### config.mk
export PLATFORM = ihp-sg13g2
export DESIGN_NAME = crc_stream_engine
export DESIGN_NICKNAME = d
export VERILOG_FILES = /design/src/rtl/crc_pkg.sv /design/src/rtl/crc_fold_step.sv /design/src/rtl/crc_stream_engine.sv
export SDC_FILE = /design/constraint.sdc
export NUM_CORES = 1
export LEC_CHECK = 0
export CAP_MARGIN = 20
export CORE_UTILIZATION = 34
export DETAILED_ROUTE_END_ITERATION = 12
export DONT_BUFFER_PORTS = 1
export MAX_ROUTING_LAYER = Metal4
export SLEW_MARGIN = 5
export SYNTH_ARGS = -nofsm -noshare
export SYNTH_HDL_FRONTEND = slang
export SYNTH_SLANG_ARGS = --single-unit
### constraint.sdc
create_clock -name clk -period 1 [get_ports clk]
set_input_delay 0.05 -clock clk [delete_from_list [all_inputs] [get_ports clk]]
set_output_delay 0.05 -clock clk [all_outputs]
set_load 0.05 [all_outputs]
### src/rtl/crc_pkg.sv
// ---------------------------------------------------------------------------
// crc_pkg
//
// Shared definitions for the streaming CRC engine:
//   - crc_state_e           : engine state encoding (IDLE / BUSY / DONE)
//   - CRC32_POLY_REFL       : reflected CRC-32 (IEEE 802.3) generator
//   - CRC16_CCITT_POLY_REFL : reflected CRC-16/CCITT generator
//   - bpc_divides()         : elaboration-time check that the bits folded
//                             per cycle split a message word evenly
// ---------------------------------------------------------------------------
package crc_pkg;

    typedef enum logic [1:0] {
        IDLE = 2'd0,
        BUSY = 2'd1,
        DONE = 2'd2
    } crc_state_e;

    localparam logic [31:0] CRC32_POLY_REFL       = 32'hEDB8_8320;
    localparam logic [15:0] CRC16_CCITT_POLY_REFL = 16'h8408;

    // True when bpc is a non-zero divisor of data_w, i.e. a word breaks into
    // a whole number of fold chunks.
    function automatic bit bpc_divides(input int data_w, input int bpc);
        return (bpc > 0) && (bpc <= data_w) && ((data_w % bpc) == 0);
    endfunction

endpackage

### src/rtl/crc_fold_step.sv
// ---------------------------------------------------------------------------
// crc_fold_step
//
// Purely combinational fold of BPC message bits into a reflected (LSB-first)
// CRC register. Bit data_in[0] is applied first.
//
// Parameters:
//   CRC_W   CRC register width
//   POLY    reflected generator polynomial, CRC_W bits
//   BPC     number of message bits folded in one step
//
// Ports:
//   crc_in   [CRC_W-1:0]  register value before the fold
//   data_in  [BPC-1:0]    message bits, LSB applied first
//   crc_out  [CRC_W-1:0]  register value after all BPC bits are applied
// ---------------------------------------------------------------------------
module crc_fold_step
    import crc_pkg::*;
#(
    parameter int                 CRC_W = 32,
    parameter logic [CRC_W-1:0]   POLY  = CRC_W'(CRC32_POLY_REFL),
    parameter int                 BPC   = 1
) (
    input  logic [CRC_W-1:0] crc_in,
    input  logic [BPC-1:0]   data_in,
    output logic [CRC_W-1:0] crc_out
);

    logic [CRC_W-1:0] acc;

    // Unrolled chain of single-bit LFSR steps: the feedback bit is the
    // register LSB XOR the incoming message bit, and a set feedback bit
    // XORs the polynomial into the right-shifted register.
    always_comb begin
        acc = crc_in;
        for (int i = 0; i < BPC; i++) begin
            if (acc[0] ^ data_in[i]) begin
                acc = (acc >> 1) ^ POLY;
            end else begin
                acc = acc >> 1;
            end
        end
        crc_out = acc;
    end

endmodule

### src/rtl/crc_stream_engine.sv
// ---------------------------------------------------------------------------
// crc_stream_engine
//
// Streaming CRC engine. Message words arrive under a valid/ready handshake
// with an end-of-message marker; each word is folded BPC bits per cycle into
// a running CRC register, and the finished CRC (register ^ XOROUT) is
// returned under a second valid/ready handshake.
//
// Parameters:
//   CRC_W   CRC register width (8..64)
//   POLY    reflected generator polynomial
//   INIT    register value at the start of every message
//   XOROUT  value XORed into the register to form the result
//   DATA_W  message word width
//   BPC     bits folded per cycle; must divide DATA_W
//
// Ports:
//   clk        clock, rising edge
//   rst        synchronous active-high reset
//   in_valid   input word valid
//   in_ready   engine accepts a word this cycle (from state only)
//   in_data    message word, consumed LSB first
//   in_last    word is the final word of its message
//   out_valid  registered result valid, held until accepted
//   out_ready  consumer accepts the result
//   out_crc    registered final CRC
// ---------------------------------------------------------------------------
module crc_stream_engine
    import crc_pkg::*;
#(
    parameter int                 CRC_W  = 32,
    parameter logic [CRC_W-1:0]   POLY   = CRC_W'(CRC32_POLY_REFL),
    parameter logic [CRC_W-1:0]   INIT   = '1,
    parameter logic [CRC_W-1:0]   XOROUT = '1,
    parameter int                 DATA_W = 8,
    parameter int                 BPC    = 1
) (
    input  logic              clk,
    input  logic              rst,
    input  logic              in_valid,
    output logic              in_ready,
    input  logic [DATA_W-1:0] in_data,
    input  logic              in_last,
    output logic              out_valid,
    input  logic              out_ready,
    output logic [CRC_W-1:0]  out_crc
);

    localparam int N     = DATA_W / BPC;
    localparam int CNT_W = (N > 1) ? $clog2(N) : 1;
    localparam logic [CNT_W-1:0] CNT_LAST = CNT_W'(N - 1);

    if (!bpc_divides(DATA_W, BPC)) begin : g_bad_bpc
        $error("crc_stream_engine: BPC must divide DATA_W");
    end

    if ((CRC_W < 8) || (CRC_W > 64)) begin : g_bad_width
        $error("crc_stream_engine: CRC_W must be in 8..64");
    end

    crc_state_e        state_q, state_d;
    logic [CRC_W-1:0]  crc_q, crc_d;
    logic [DATA_W-1:0] shift_q, shift_d;
    logic [CNT_W-1:0]  cnt_q, cnt_d;
    logic              last_q, last_d;
    logic              msg_active_q, msg_active_d;
    logic              out_valid_q, out_valid_d;
    logic [CRC_W-1:0]  out_crc_q, out_crc_d;

    logic [CRC_W-1:0]  crc_fold;
    logic              last_chunk;
    logic              accept;

    crc_fold_step #(
        .CRC_W (CRC_W),
        .POLY  (POLY),
        .BPC   (BPC)
    ) u_fold (
        .crc_in  (crc_q),
        .data_in (shift_q[BPC-1:0]),
        .crc_out (crc_fold)
    );

    always_ff @(posedge clk) begin
        if (rst) begin
            state_q      <= IDLE;
            crc_q        <= INIT;
            shift_q      <= '0;
            cnt_q        <= '0;
            last_q       <= 1'b0;
            msg_active_q <= 1'b0;
            out_valid_q  <= 1'b0;
            out_crc_q    <= '0;
        end else begin
            state_q      <= state_d;
            crc_q        <= crc_d;
            shift_q      <= shift_d;
            cnt_q        <= cnt_d;
            last_q       <= last_d;
            msg_active_q <= msg_active_d;
            out_valid_q  <= out_valid_d;
            out_crc_q    <= out_crc_d;
        end
    end

    // Next-state and datapath logic. in_ready depends only on registered
    // state so it never combinationally follows in_valid. While the final
    // chunk of a non-final word is folding, a new word may be accepted in
    // the same cycle, which keeps back-to-back words at one per N cycles.
    always_comb begin
        state_d      = state_q;
        crc_d        = crc_q;
        shift_d      = shift_q;
        cnt_d        = cnt_q;
        last_d       = last_q;
        msg_active_d = msg_active_q;
        out_valid_d  = out_valid_q;
        out_crc_d    = out_crc_q;

        last_chunk = (cnt_q == CNT_LAST);

        in_ready = 1'b0;
        unique case (state_q)
            IDLE:    in_ready = 1'b1;
            BUSY:    in_ready = last_chunk && !last_q;
            DONE:    in_ready = 1'b0;
            default: in_ready = 1'b0;
        endcase

        accept = in_valid && in_ready;

        unique case (state_q)
            IDLE: begin
                // Outside a message the register must sit at INIT; inside
                // one (word gap) the running CRC is kept.
                if (!msg_active_q) begin
                    crc_d = INIT;
                end
                if (accept) begin
                    shift_d      = in_data;
                    last_d       = in_last;
                    cnt_d        = '0;
                    msg_active_d = 1'b1;
                    state_d      = BUSY;
                end
            end

            BUSY: begin
                crc_d   = crc_fold;
                shift_d = shift_q >> BPC;
                cnt_d   = cnt_q + 1'b1;
                if (last_chunk) begin
                    cnt_d = '0;
                    if (last_q) begin
                        out_crc_d    = crc_fold ^ XOROUT;
                        out_valid_d  = 1'b1;
                        msg_active_d = 1'b0;
                        state_d      = DONE;
                    end else if (accept) begin
                        shift_d = in_data;
                        last_d  = in_last;
                    end else begin
                        state_d = IDLE;
                    end
                end
            end

            DONE: begin
                if (out_ready) begin
                    out_valid_d = 1'b0;
                    crc_d       = INIT;
                    last_d      = 1'b0;
                    state_d     = IDLE;
                end
            end

            default: begin
                state_d = IDLE;
            end
        endcase
    end

    assign out_valid = out_valid_q;
    assign out_crc   = out_crc_q;

endmodule

---- After elaboration in Yosys (flattened, before gate mapping) ----
Cells that the tools add are included.
cells by class
  eq/ne operators ......................... 9
  multiplexer cells ....................... 32
  add/sub/neg operators ................... 1
  reduce and logical (&&, ||, !) cells .... 14
  bitwise operators ....................... 3
operators by type and width
  kind                 count
  $mux 32              3
  $pmux 32 s3          1
  $mux 8               4
  $not 32->32          1
  $pmux 8 s2           1
  $reduce_and 4->1     4
  $not 13->14          1
  $mux 1               10
  $mux 2               5
  $ne 2x2->1 const B   5
  $mux 3               2
  $pmux 1 s2           3
  $pmux 2 s3           1
  $pmux 3 s2           1
  $reduce_and 3->1     2
  $reduce_bool 2->1    2
  $add 3x1->3 const B  1
  $eq 3x3->1 const B   1
  $ne 3x3->1 const B   1
  $pmux 1 s3           1
  $reduce_bool 3->1    1
  $eq 2x1->1 const B   1
  $eq 2x2->1 const B   1
  $logic_and 1x1->1    2
  other kinds (4)      4
word-level totals
  bits of input ports ..................... 13
  register bits after elaboration ......... 80
  output and inout bits ................... 34

---- Longest topological paths before layout ----
Gate-level depths: netlist of run 1.
  depth in word-level cells ............... 8
  gate-level depth with buffers ........... 7
  gate-level depth less buffers ........... 4

---- Hierarchy ----
Synthesis of run 1 repeated with hierarchy kept, for this count alone.
second synthesis, totals
  cell total of the unflattened synthesis .. 441
  area, all modules ....................... 7050.6 sq um
by module, submodules not included
  module             area each (sq um)  instances  sequential area each (sq um)  cells an instance
  crc_stream_engine  6687.7             1          3919.1                        407
  crc_fold_step      362.9              1          0.0                           34

---- Worst setup path after synthesis of run 1 ----
No wires, ideal clock.
  path kind ............................... register to output
  start point ............................. reg cnt_q[0]
  end point ............................... out in_ready
  data arrival time ....................... 1.000 ns
  cell stages (with the launch flop) ...... 6
  buffers on the path ..................... 1
  path slack .............................. -0.050 ns
  data required time ...................... 0.950 ns
  path through ............................ dfrbpq_1 nand3_1 buf_4 nor2_2 inv_1 a21oi_1
on the way
  longest elaborated chain between the ends .. 3
RTL lines
  element                 line                      text
  from (decl)             crc_stream_engine.sv:64   logic [CNT_W-1:0] cnt_q, cnt_d;
  from (signal assigned)  crc_stream_engine.sv:98   cnt_q <= cnt_d;
  $eq 3x3->1              crc_stream_engine.sv:120  last_chunk = (cnt_q == CNT_LAST);
  $logic_and 1x1->1       crc_stream_engine.sv:125  BUSY: in_ready = last_chunk && !last_q;
  $pmux 1 s2              crc_stream_engine.sv:123  unique case (state_q)
  to (decl)               crc_stream_engine.sv:41   output logic in_ready,
No other way between the ends.

---- Worst setup path in the final report of run 1 ----
  start point ............................. reg cnt_q[1]
  end point ............................... out in_ready
The elaborated chain is that of the path after synthesis.

==> impl_summary.md, run 1 <==
Power and ir drop
The overall power consumption is 8.19 mW. The part of the power in the clock network is 41.5%. The maximum vdd drop is 21.8 mV. Combinational cells account for 5.9% of the total power.

Per report_power, the sequential group accounts for 52.6% of the total. The net switching share of the total power is 16.1%. In this run the power spent charging and discharging nets is 1.32 mW. In this run the power density over the cells is 843 nW/µm². The internal portion of the total power is 6.88 mW. In this run the static leakage power is 700 nW.

Finish
Relative to the synthesized area, the layout overhead comes to 41.3%. The post-route netlist has 18.8% of its cells at a drive strength greater than 1. The library cell used most frequently in the layout, excluding fill and tap cells, is sg13g2_tiehi.

The number of antenna diodes in the final layout is 0. In the layout the commonest cells are sg13g2_tiehi (80), sg13g2_dfrbpq_1 (78), sg13g2_buf_1 (70). After the last flow step, the layout net total stands at 620.

Critical path
The maximum cell stage delay along the critical path is 200 ps. The cell with the biggest individual delay on the critical path is sg13g2_a21oi_2. The worst endpoint required time is 950 ps. The critical path is of the flip-flop to output port type. At the worst endpoint, the arrival time is 1100 ps. Walking the worst path, the cells encountered are nand3_1 -> buf_2 -> nor2_2 -> buf_8 -> inv_4 -> a21oi_2.

The gate family responsible for the most delay along the worst path is buffers and inverters. The maximum fanout encountered on the critical timing path is 2. The critical path contains buffers and inverters numbering 3 combined. The worst setup path is captured at an output port. The worst setup path is launched from a flip-flop.

Floorplan
The die footprint is 31,400 µm². The effective utilization at floorplan is 34.7%. The tap cell instance count is 0. From bottom edge to top edge, the die measures 177 µm.

The number of top-level design ports is 47. In this run the horizontal extent of the chip is 177 µm. The floorplan step defined a core boundary enclosing 19,800 µm². The placement row count is 37.

Global routing
Entering global routing, the biggest net connects 30 pins. The number of global-route vias before repair is 3,235. The number of antenna violations at the first check in global routing is 0. The total overflow left after global routing is 0. The first global-routing pass estimated 21,500 µm of wire. In the global route stage, overall resource usage came out at 8.36%.

Run status
The run finished, with violations left. The checks that failed: fanout limit, setup timing.

Clocking
TritonCTS built the clock tree. The post-CTS clock slew at the launch and capture registers of the worst setup and hold paths is 30 ps. The clock net in this run drives a total of 80 sinks. The maximum buffer depth of the clock tree is 2.

The root buffer cell chosen for the clock tree is sg13g2_buf_8. The clock insertion delay at the later pin of the skew report is 290 ps. The clock tree synthesis step divided the H-tree into 4 levels. TritonCTS created 17 clock buffers.

Logic synthesis
The average instance in the mapped netlist occupies 16.8 µm². The netlist area before placement is 6880 µm². In this run, synthesis produced a sequential element count of 80. The fraction of the yosys area taken by sequential cells is 57.0%. The number of warnings issued by yosys is 1.

Synthesis instantiated 29 different standard cells from the library. Synthesis handed over a netlist of 410 instances.

Place
At the placement stage, the worst setup path has a slack of -50.0 ps. Buffers placed on the I/O ports in this run total 0. Once detailed placement completed, the half-perimeter wirelength came to 9880 µm. The weighted congestion reported at the end of routability-driven placement is 0.601.

Drt
For this run, design rule violations remaining after detail routing come to 0. The iteration-0 DRC count of the detailed router is 184. The average wire length per cell after detail routing is 23.1 µm. The final antenna-violating net count is 0. Using the TritonRoute via totals, the vias-per-cell ratio works out to 5.35.

The sum of routed wire length over all layers is 14,000 µm. The routed via count is 3,239. The pre-antenna-repair detailed-routing pass consisted of 5 iterations.

STA
The minimum clock period is 1150 ps. Derived from the worst setup path, the maximum achievable clock frequency is 867 MHz. Once routing completed, OpenROAD measured the worst setup slack at -153 ps. The actual slew at the worst max-slew pin is 277 ps. Final hold analysis gives a worst-case slack of 8.75 ps. Across the routed clock network, the largest skew measured is 4.06 ps. The max-fanout violation count came to 1. The setup violation total in the final timing report is 43. The worst-case headroom to the max-slew limit is 88.9%. Setup repair after global routing could not meet its margin everywhere.

The worst path uses 115% of the clock period. The count of final hold-check violations came to 0. The number of max-slew violations in the final report is 0.

Worst hold path
The worst hold path belongs to the class input pin to flip-flop.

Flow run
The max capacitance violation total is 0.
==> layout make-up <==
cell class,count,area [µm²]
Sequential cell,80,3920
Inverter,18,103
Tie cell,80,581
Clock buffer,17,749
Timing Repair Buffer,126,1550
Fill cell,1130,10100
Multi-Input combinational cell,284,2810
==> cell families after synthesis <==
family,after synthesis,synth area share [%]
flops,80,57.0
xor+xnor,14,2.96
mux,1,0.264
other cells,1,0.106
simple gates,188,22.8
buf+inv,45,5.59
compound gates,81,11.3
==> cells in the mapped netlist, drive strengths merged <==
master,instances,area [µm²]
a21oi,19,172
a221oi,2,29.0
a22oi,16,174
and2,5,45.4
and4,1,14.5
buf,27,287
dfrbpq,80,3920
inv,18,98.0
mux2,1,18.1
nand2,31,225
nand2b,25,227
nand3,2,18.1
nand3b,1,12.7
nand4,1,10.9
nor2,78,573
nor2b,6,58.1
nor3,22,207
nor4,15,163
o21ai,44,399
or3,1,14.5
tiehi,1,7.26
xnor2,7,102
xor2,7,102
==> sequential cells by signal (all words and copies together), names as in the netlist <==
name and flops:
out_crc 32, last_q 1, state_q 2, cnt_q 3, out_valid 1, shift_q 8
msg_active_q 1, crc_q 32
==> through the flow <==
stage               util [%]  std cells  instance area (µm²)  TNS (ps)
floorplan                  -        489                 7460         0
global placement        40.1        546                 7950      -294
detailed placement      40.1        546                 7950      -419
CTS                     45.9        589                 9090     -4280
global route            49.1        605                 9720     -7340
finish                  49.1        605                 9720     -3640
==> worst paths after layout <==
| check | from | to | slack, ps | depth (start not counted) |
|---|---|---|---|---|
| setup / recovery | cnt_q[1]$_SDFFE_PP0P_ | in_ready | -150 | 6 |
| hold / removal | in_data[1] | shift_q[1]$_SDFFE_PP0P_ | 9 | 2 |
| setup reg to reg | cnt_q[1]$_SDFFE_PP0P_ | out_crc[7]$_SDFFE_PP0P_ | -140 | 8 |
| hold reg to reg | out_crc[3]$_SDFFE_PP0P_ | out_crc[3]$_SDFFE_PP0P_ | 290 | 2 |
==> layer usage <==
layer   GRT usage (%)  wire (µm)
Metal3           9.40       6050
Metal2           15.4       7580
Metal5              -          0
Metal4              0        371
==> power groups by stage <==
stage / clock network, mW / registers, mW / logic, mW
floorplan: 0 / 4.33 / 0.283
global placement: 0 / 4.34 / 0.354
detailed placement: 0 / 4.34 / 0.365
CTS: 3.47 / 4.31 / 0.423
global route: 3.59 / 4.32 / 0.536
finish: 3.40 / 4.31 / 0.485
==> timing repair <==
item,in CTS,in global routing
gates cloned,0,0
endpoints found under the setup margin,38,79
endpoints found under the hold margin,36,4
setup buffers,14,12
pin swaps,13,45
resized for setup,20,75
hold buffers,13,3
Power figures use the tool's default switching activity.
==> inputs of run 2 (changes only) <==
- CELL_PAD_IN_SITES_DETAIL_PLACEMENT: unset -> 0
- CELL_PAD_IN_SITES_GLOBAL_PLACEMENT: unset -> 1
- CORE_UTILIZATION: 34 -> 45
- PLACE_DENSITY_LB_ADDON: unset -> 0.1
==> impl_summary.md, run 2 (same netlist as run 1, synthesis figures left out) <==
Floorplan
The effective utilization at floorplan is 46.3% (was 34.7%). The number of top-level design ports is 47 (unchanged). The height of the die came to 159 µm (was 177 µm). The floorplan die width is 159 µm (was 177 µm).

The die footprint is 25,200 µm² (was 31,400 µm²). The placement row count is 32 (was 37). The core area is 14,900 µm² (was 19,800 µm²). The tap cell instance count is 0 (unchanged).

STA
The count of final hold-check violations is 41 (was 0). The worst-case headroom to the max-slew limit is 90.0% (was 88.9%). The setup slack of the critical path after layout came to -120 ps (was -153 ps).

The minimum clock period is 1120 ps (was 1150 ps). The clock skew was 2.94 ps (was 4.06 ps). The actual slew at the worst max-slew pin was 252 ps (was 277 ps).

The worst hold-check slack was -228 ps (was 8.75 ps). The final clock period utilization by the worst path came to 112% (was 115%). The max-fanout violation count was 1 (unchanged).

The number of max-slew violations in the final report was 0 (unchanged). Unrepaired setup endpoints after global routing: yes (unchanged). The setup violation total in the final timing report came to 15 (was 43). The upper clock frequency limit is 893 MHz (was 867 MHz).

Global routing
The number of antenna violations at the first check in global routing was 0 (unchanged). The number of global-route vias before repair is 3,382 (was 3,235). The maximum number of pins on one net before global-route repair is 32 (was 30). The aggregate global-route resource usage is 9.73% (was 8.36%). The wire length of the first global-routing pass is 20,700 µm (was 21,500 µm).

The total overflow reported by the global router is 0 (unchanged).

Drt
The sum of routed wire length over all layers was 12,600 µm (was 14,000 µm). The routed via count divided by cell count is 5.34 (was 5.35). The routed via count is 3,179 (was 3,239). The DRC violations left is 0 (unchanged). The average wire length per cell after detail routing is 21.3 µm (was 23.1 µm).

The first-pass detailed-route iteration total is 4 (was 5). The wire length on Metal4 was 273 µm (was 371 µm). The iteration-0 DRC count of the detailed router came to 133 (was 184).

The final antenna-violating net count is 0 (unchanged). The wire length on Metal2 is 7050 µm (was 7580 µm). The Metal3 wire length is 5330 µm (was 6050 µm).

Finish
The layout-stage area growth over the synthesis result is 31.5% (was 41.3%). The diode insertion count for antenna repair was 0 (unchanged). The number of fill cells in the layout is 791 (was 1,130). Most frequent cells in the layout: sg13g2_tiehi (80), sg13g2_dfrbpq_1 (77), sg13g2_buf_1 (70) (was sg13g2_tiehi (80), sg13g2_dfrbpq_1 (78), sg13g2_buf_1 (70)). The net total in the final layout is 610 (was 620). The leading cell type in the layout, fill and taps excluded is sg13g2_tiehi (unchanged). The layout cell share with drive strength beyond 1 came to 14.3% (was 18.8%). The final non-filler cell area is 9040 µm² (was 9720 µm²).

Clocking
The maximum buffer depth of the clock tree is 2 (unchanged). The quantity of hold-fixing buffers added after cts is 7 (was 13). The number of H-tree levels is 4 (unchanged).

The clock sink count is 80 (unchanged). The clock buffer count from CTS is 17 (unchanged). The clock tree root buffer cell is sg13g2_buf_4 (was sg13g2_buf_8). The clock tree from TritonCTS is built (unchanged). The post-CTS clock slew at the launch and capture registers of the worst setup and hold paths came to 30 ps (about the same). The clock insertion delay at the later pin of the skew report is 330 ps (was 290 ps).

Critical path
The setup slack of the worst register-to-register path is -40 ps (was -140 ps). The worst endpoint required time is 950 ps (about the same). The path type of the worst setup path is flip-flop to output port (unchanged). The arrival time of the worst setup path came to 1070 ps (was 1100 ps). The startpoint class of the critical path is a flip-flop (unchanged). The maximum fanout encountered on the critical timing path is 2 (unchanged). The endpoint class of the critical path is an output port (unchanged).

Place
The count of buffers from port buffering is 0 (unchanged). The weighted congestion reported at the end of routability-driven placement is 0.578 (was 0.601). The detailed placer's ending HPWL is 9560 µm (was 9880 µm).

The worst setup slack after placement is -55.7 ps (was -50.0 ps). The area of placed instances came to 8150 µm² (was 7950 µm²).

Power and ir drop
The maximum vdd drop is 10.1 mV (was 21.8 mV). The leakage power summed over all cells is 415 nW (was 700 nW). The total power divided by cell area is 750 nW/µm² (was 843 nW/µm²). The overall power consumption is 6.78 mW (was 8.19 mW).

Run status
Outcome: finished with violations (unchanged). Violations in the final reports: hold timing, fanout limit, setup timing (was fanout limit, setup timing).

Flow run
The max capacitance violation total came to 0 (unchanged).

Worst hold path
The kind of path behind the tightest hold check is input pin to flip-flop (unchanged).
==> run 2: cell types whose count changed in the layout (fill, tap and decap cells not counted), moves of 8 or more <==
cell,previous run,this run
sg13g2_dlygate4sd3_1,16,7
sg13g2_nor2_1,50,66
sg13g2_nor3_2,9,1
sg13g2_nor2_2,28,12
sg13g2_nor3_1,13,21
sg13g2_buf_8,20,37
sg13g2_buf_16,19,1
==> run 2: path summary, 6_finish.rpt <==
kind,end,startpoint,cells past startpoint
max reg2reg,out_valid$_SDFFE_PP0P_,cnt_q[2]$_SDFFE_PP0P_,5
min reg2reg,out_crc[10]$_SDFFE_PP0P_,out_crc[10]$_SDFFE_PP0P_,2
min,out_crc[10]$_SDFFE_PP0P_,rst,1
max,in_ready,cnt_q[2]$_SDFFE_PP0P_,7
==> run 2: per-layer routing <==
layer,vias to the layer above,GRT usage [%],part of all wire (%)
Metal5,-,-,0
Metal4,0,0,2.2
Metal1,1740,-,-
Metal2,1391,18.2,56
Metal3,48,10.7,42
==> run 2: report_power, final <==
group | internal [mW] | total (mW) | switching [mW]
Combinational | 0.214 | 0.476 | 0.262
Sequential | 4.27 | 4.30 | 0.0278
Clock | 1.20 | 2.00 | 0.799
Total | 5.69 | 6.78 | 1.09
==> run 2: cell type report <==
cell class                 count  area [µm²]  share of cell area (%)
timing repair buffer         116        1350                    14.9
multi-input combinational    284        2690                    29.8
sequential                    80        3920                    43.4
inverter                      18        99.8                    1.10
tie                           80         581                    6.42
clock buffer                  17         392                    4.34
==> run 2: timing repair <==
| item | in CTS | in global routing |
|---|---|---|
| setup endpoints to repair | 44 | 75 |
| pin swaps | 7 | 30 |
| gates resized for setup | 17 | 30 |
| gates cloned | 0 | 0 |
| setup buffers | 10 | 3 |
| hold endpoints to repair | 37 | 34 |
==> run 2: through the flow <==
stage	setup TNS, ps	utilization [%]	cells
after floorplan	0	-	489
after global placement	-501	54.8	560
after detailed placement	-838	54.8	560
after CTS	-355	59.3	593
after global routing	-3120	60.8	595
final	-459	60.8	595
==> run 2: critical path: stages, from the launching register on <==
cell	delay (ps)
sg13g2_dfrbpq_2	190
sg13g2_nand3_1	100
sg13g2_buf_2	100
sg13g2_nor2_2	50
sg13g2_buf_2	90
sg13g2_inv_2	30
sg13g2_a21oi_2	70
sg13g2_buf_8	100
==> inputs of run 3 (changes only) <==
- CORE_UTILIZATION: 45 -> 51
- clock period: 1 -> 1.35 ns (I/O delays scaled with it)
==> impl_summary.md, run 3 (same netlist as run 1, synthesis figures left out) <==
Run status
Outcome: finished with violations (unchanged). Violations in the final reports: fanout limit (was hold timing, fanout limit, setup timing).

Drt
The routed via count divided by cell count came to 5.61 (was 5.34). The iteration-0 DRC count of the detailed router is 103 (was 133). The sum of routed wire length over all layers was 12,700 µm (was 12,600 µm). The final antenna-violating net count was 0 (unchanged). The DRC violations left is 0 (unchanged). The routed via count came to 3,059 (was 3,179).

The first-pass detailed-route iteration total is 4 (unchanged). The average wire length per cell after detail routing came to 23.3 µm (was 21.3 µm).

Finish
Most frequent cells in the layout: sg13g2_tiehi (80), sg13g2_nor2_1 (75), sg13g2_dfrbpq_1 (75) (was sg13g2_tiehi (80), sg13g2_dfrbpq_1 (77), sg13g2_buf_1 (70)). The utilization of the core after routing came to 63.0% (was 60.8%). The leading cell type in the layout, fill and taps excluded is sg13g2_tiehi (unchanged). The diode insertion count for antenna repair is 0 (unchanged). The final cell count without fillers was 545 (was 595). The net total in the final layout is 560 (was 610). The layout cell share with drive strength beyond 1 is 6.79% (was 14.3%). The layout-stage area growth over the synthesis result is 20.2% (was 31.5%).

Critical path
The setup slack of the worst register-to-register path was 70 ps (was -40 ps). The startpoint class of the critical path was a flip-flop (unchanged). The maximum cell stage delay along the critical path is 380 ps (was 190 ps). The gate family responsible for the most delay along the worst path was buffers and inverters (unchanged).

The endpoint class of the critical path is a flip-flop (was output port). The count of buffering cells on the critical path with inverters included is 3 (was 4). The maximum fanout encountered on the critical timing path is 8 (was 2).

The arrival time of the worst setup path is 1490 ps (was 1070 ps). The cell with the biggest individual delay on the critical path was sg13g2_dlygate4sd3_1 (was sg13g2_dfrbpq_2). The worst endpoint required time is 1560 ps (was 950 ps). The path type of the worst setup path is flip-flop to flip-flop (was flip-flop to output port). Crit path cell chain: nand3_1 -> buf_2 -> buf_1 -> a22oi_1 -> nor3_1 -> dlygate4sd3_1 (was nand3_1 -> buf_2 -> nor2_2 -> buf_2 -> inv_2 -> a21oi_2 -> buf_8).

Clocking
The post-CTS clock slew at the launch and capture registers of the worst setup and hold paths is 30 ps (about the same). The clock insertion delay at the later pin of the skew report was 330 ps (about the same). The number of H-tree levels is 4 (unchanged). The maximum buffer depth of the clock tree is 2 (unchanged). The clock tree root buffer cell is sg13g2_buf_4 (unchanged). The clock sink count came to 80 (unchanged).

The clock buffer count from CTS is 17 (unchanged). The clock tree from TritonCTS was built (unchanged).

STA
The count of final hold-check violations is 0 (was 41). The worst-case headroom to the max-slew limit was 87.1% (was 90.0%). The worst hold-check slack is 31.9 ps (was -228 ps).

The worst path uses 94.9% of the clock period. The actual slew at the worst max-slew pin is 324 ps (was 252 ps). Based on the critical path, the design can be clocked at up to 781 MHz. The clock skew is 2.82 ps (was 2.94 ps).

The setup violation total in the final timing report is 0 (was 15). The number of max-slew violations in the final report is 0 (unchanged). The max-fanout violation count came to 1 (unchanged). Unrepaired setup endpoints after global routing: no (was yes). The worst path needs 1280 ps of the cycle, external delays included. The total negative slack for setup checks is 0 ps (was -459 ps).

Power and ir drop
The fraction of power consumed by combinational cells is 6.1% (was 7.0%). The total power divided by cell area was 603 nW/µm² (was 750 nW/µm²). The net switching share of the total power came to 16.1% (about the same). The switching component of the power is 802 µW (was 1.09 mW). The proportion of power drawn by flip-flops and latches was 64.1% (was 63.4%). The maximum vdd drop was 12.8 mV (was 10.1 mV).

The leakage power summed over all cells is 344 nW (was 415 nW). The internal power contribution is 4.18 mW (was 5.69 mW). The part of the power in the clock network is 29.8% (was 29.6%).

Place
The count of buffers from port buffering was 0 (unchanged). The detailed placer's ending HPWL is 8960 µm (was 9560 µm). The weighted congestion reported at the end of routability-driven placement was 0.578 (about the same).

The placed instance count was 501 (was 560).

Floorplan
The core area is 13,100 µm² (was 14,900 µm²). The height of the die is 151 µm (was 159 µm). The floorplan die width is 151 µm (was 159 µm).

The tap cell instance count came to 0 (unchanged). The placement row count is 30 (was 32). The die footprint is 22,800 µm² (was 25,200 µm²). The number of top-level design ports came to 47 (unchanged).

The effective utilization at floorplan is 52.4% (was 46.3%).

Worst hold path
The kind of path behind the tightest hold check was input pin to flip-flop (unchanged).

Global routing
The maximum number of pins on one net before global-route repair came to 28 (was 32). The wire length of the first global-routing pass is 19,800 µm (was 20,700 µm). The number of antenna violations at the first check in global routing came to 0 (unchanged). The aggregate global-route resource usage is 10.7% (was 9.73%).

The number of global-route vias before repair came to 3,132 (was 3,382). The total overflow reported by the global router came to 0 (unchanged).

Flow run
The max capacitance violation total came to 0 (unchanged).
## run 3: cell types whose count changed in the layout (fill, tap and decap cells not counted), sizes merged
cell,delta
dlygate4sd3,+12
buf,-62
## run 3: power groups by stage
| stage | Clock (mW) | Sequential (mW) | Combinational, mW |
|---|---|---|---|
| global placement | 0 | 3.22 | 0.245 |
| global route | 1.61 | 3.19 | 0.341 |
| CTS | 1.52 | 3.19 | 0.292 |
| finish | 1.49 | 3.19 | 0.304 |
| detailed placement | 0 | 3.22 | 0.249 |
| floorplan | 0 | 3.21 | 0.209 |
## run 3: timing repair
| item | CTS | global route |
|---|---|---|
| endpoints found under the setup margin | 1 | 8 |
| hold buffers | 18 | 1 |
| resized for setup | 0 | 10 |
| endpoints found under the hold margin | 40 | 5 |
| gates cloned | 0 | 0 |
| pin swaps | 1 | 1 |
| setup buffers | 1 | 2 |
## run 3: worst register-to-register path, stage by stage (launching register included)
cell and delay [ps]:
sg13g2_dfrbpq_2 220, sg13g2_nand3_1 110, sg13g2_buf_2 120, sg13g2_buf_1 160, sg13g2_a22oi_1 130, sg13g2_nor3_1 50
sg13g2_dlygate4sd3_1 380
## run 3: path summary, 6_finish.rpt
kind                                 from                       to  cells past startpoint
setup / recovery    cnt_q[0]$_SDFFE_PP0P_  state_q[0]$_SDFFE_PP0P_                      6
hold / removal                 in_data[0]  shift_q[0]$_SDFFE_PP0P_                      2
setup reg to reg    cnt_q[0]$_SDFFE_PP0P_  state_q[0]$_SDFFE_PP0P_                      6
hold reg to reg   shift_q[7]$_SDFFE_PP0P_  shift_q[7]$_SDFFE_PP0P_                      2
## run 3: area by class of cell
type / instances / area, µm²
clock buffer: 17 / 392
fill: 681 / 4860
inverter: 18 / 98.0
multi-input combinational: 284 / 2570
sequential: 80 / 3930
tie: 80 / 581
timing repair buffer: 66 / 691
## run 3: per-stage QoR
stage	setup WS [ps]	instance area (µm²)	total power, mW
after floorplan	282	7450	3.42
after global placement	163	7480	3.46
after detailed placement	126	7480	3.47
after CTS	18.9	8170	5.00
after global routing	2.44	8260	5.15
final	69.4	8260	4.98
## run 3: routing by layer
| layer | track usage (%) | wire length (µm) |
|---|---|---|
| Metal2 | 19.5 | 7000 |
| Metal3 | 12.1 | 5430 |
| Metal4 | 0 | 244 |
| Metal5 | - | 0 |
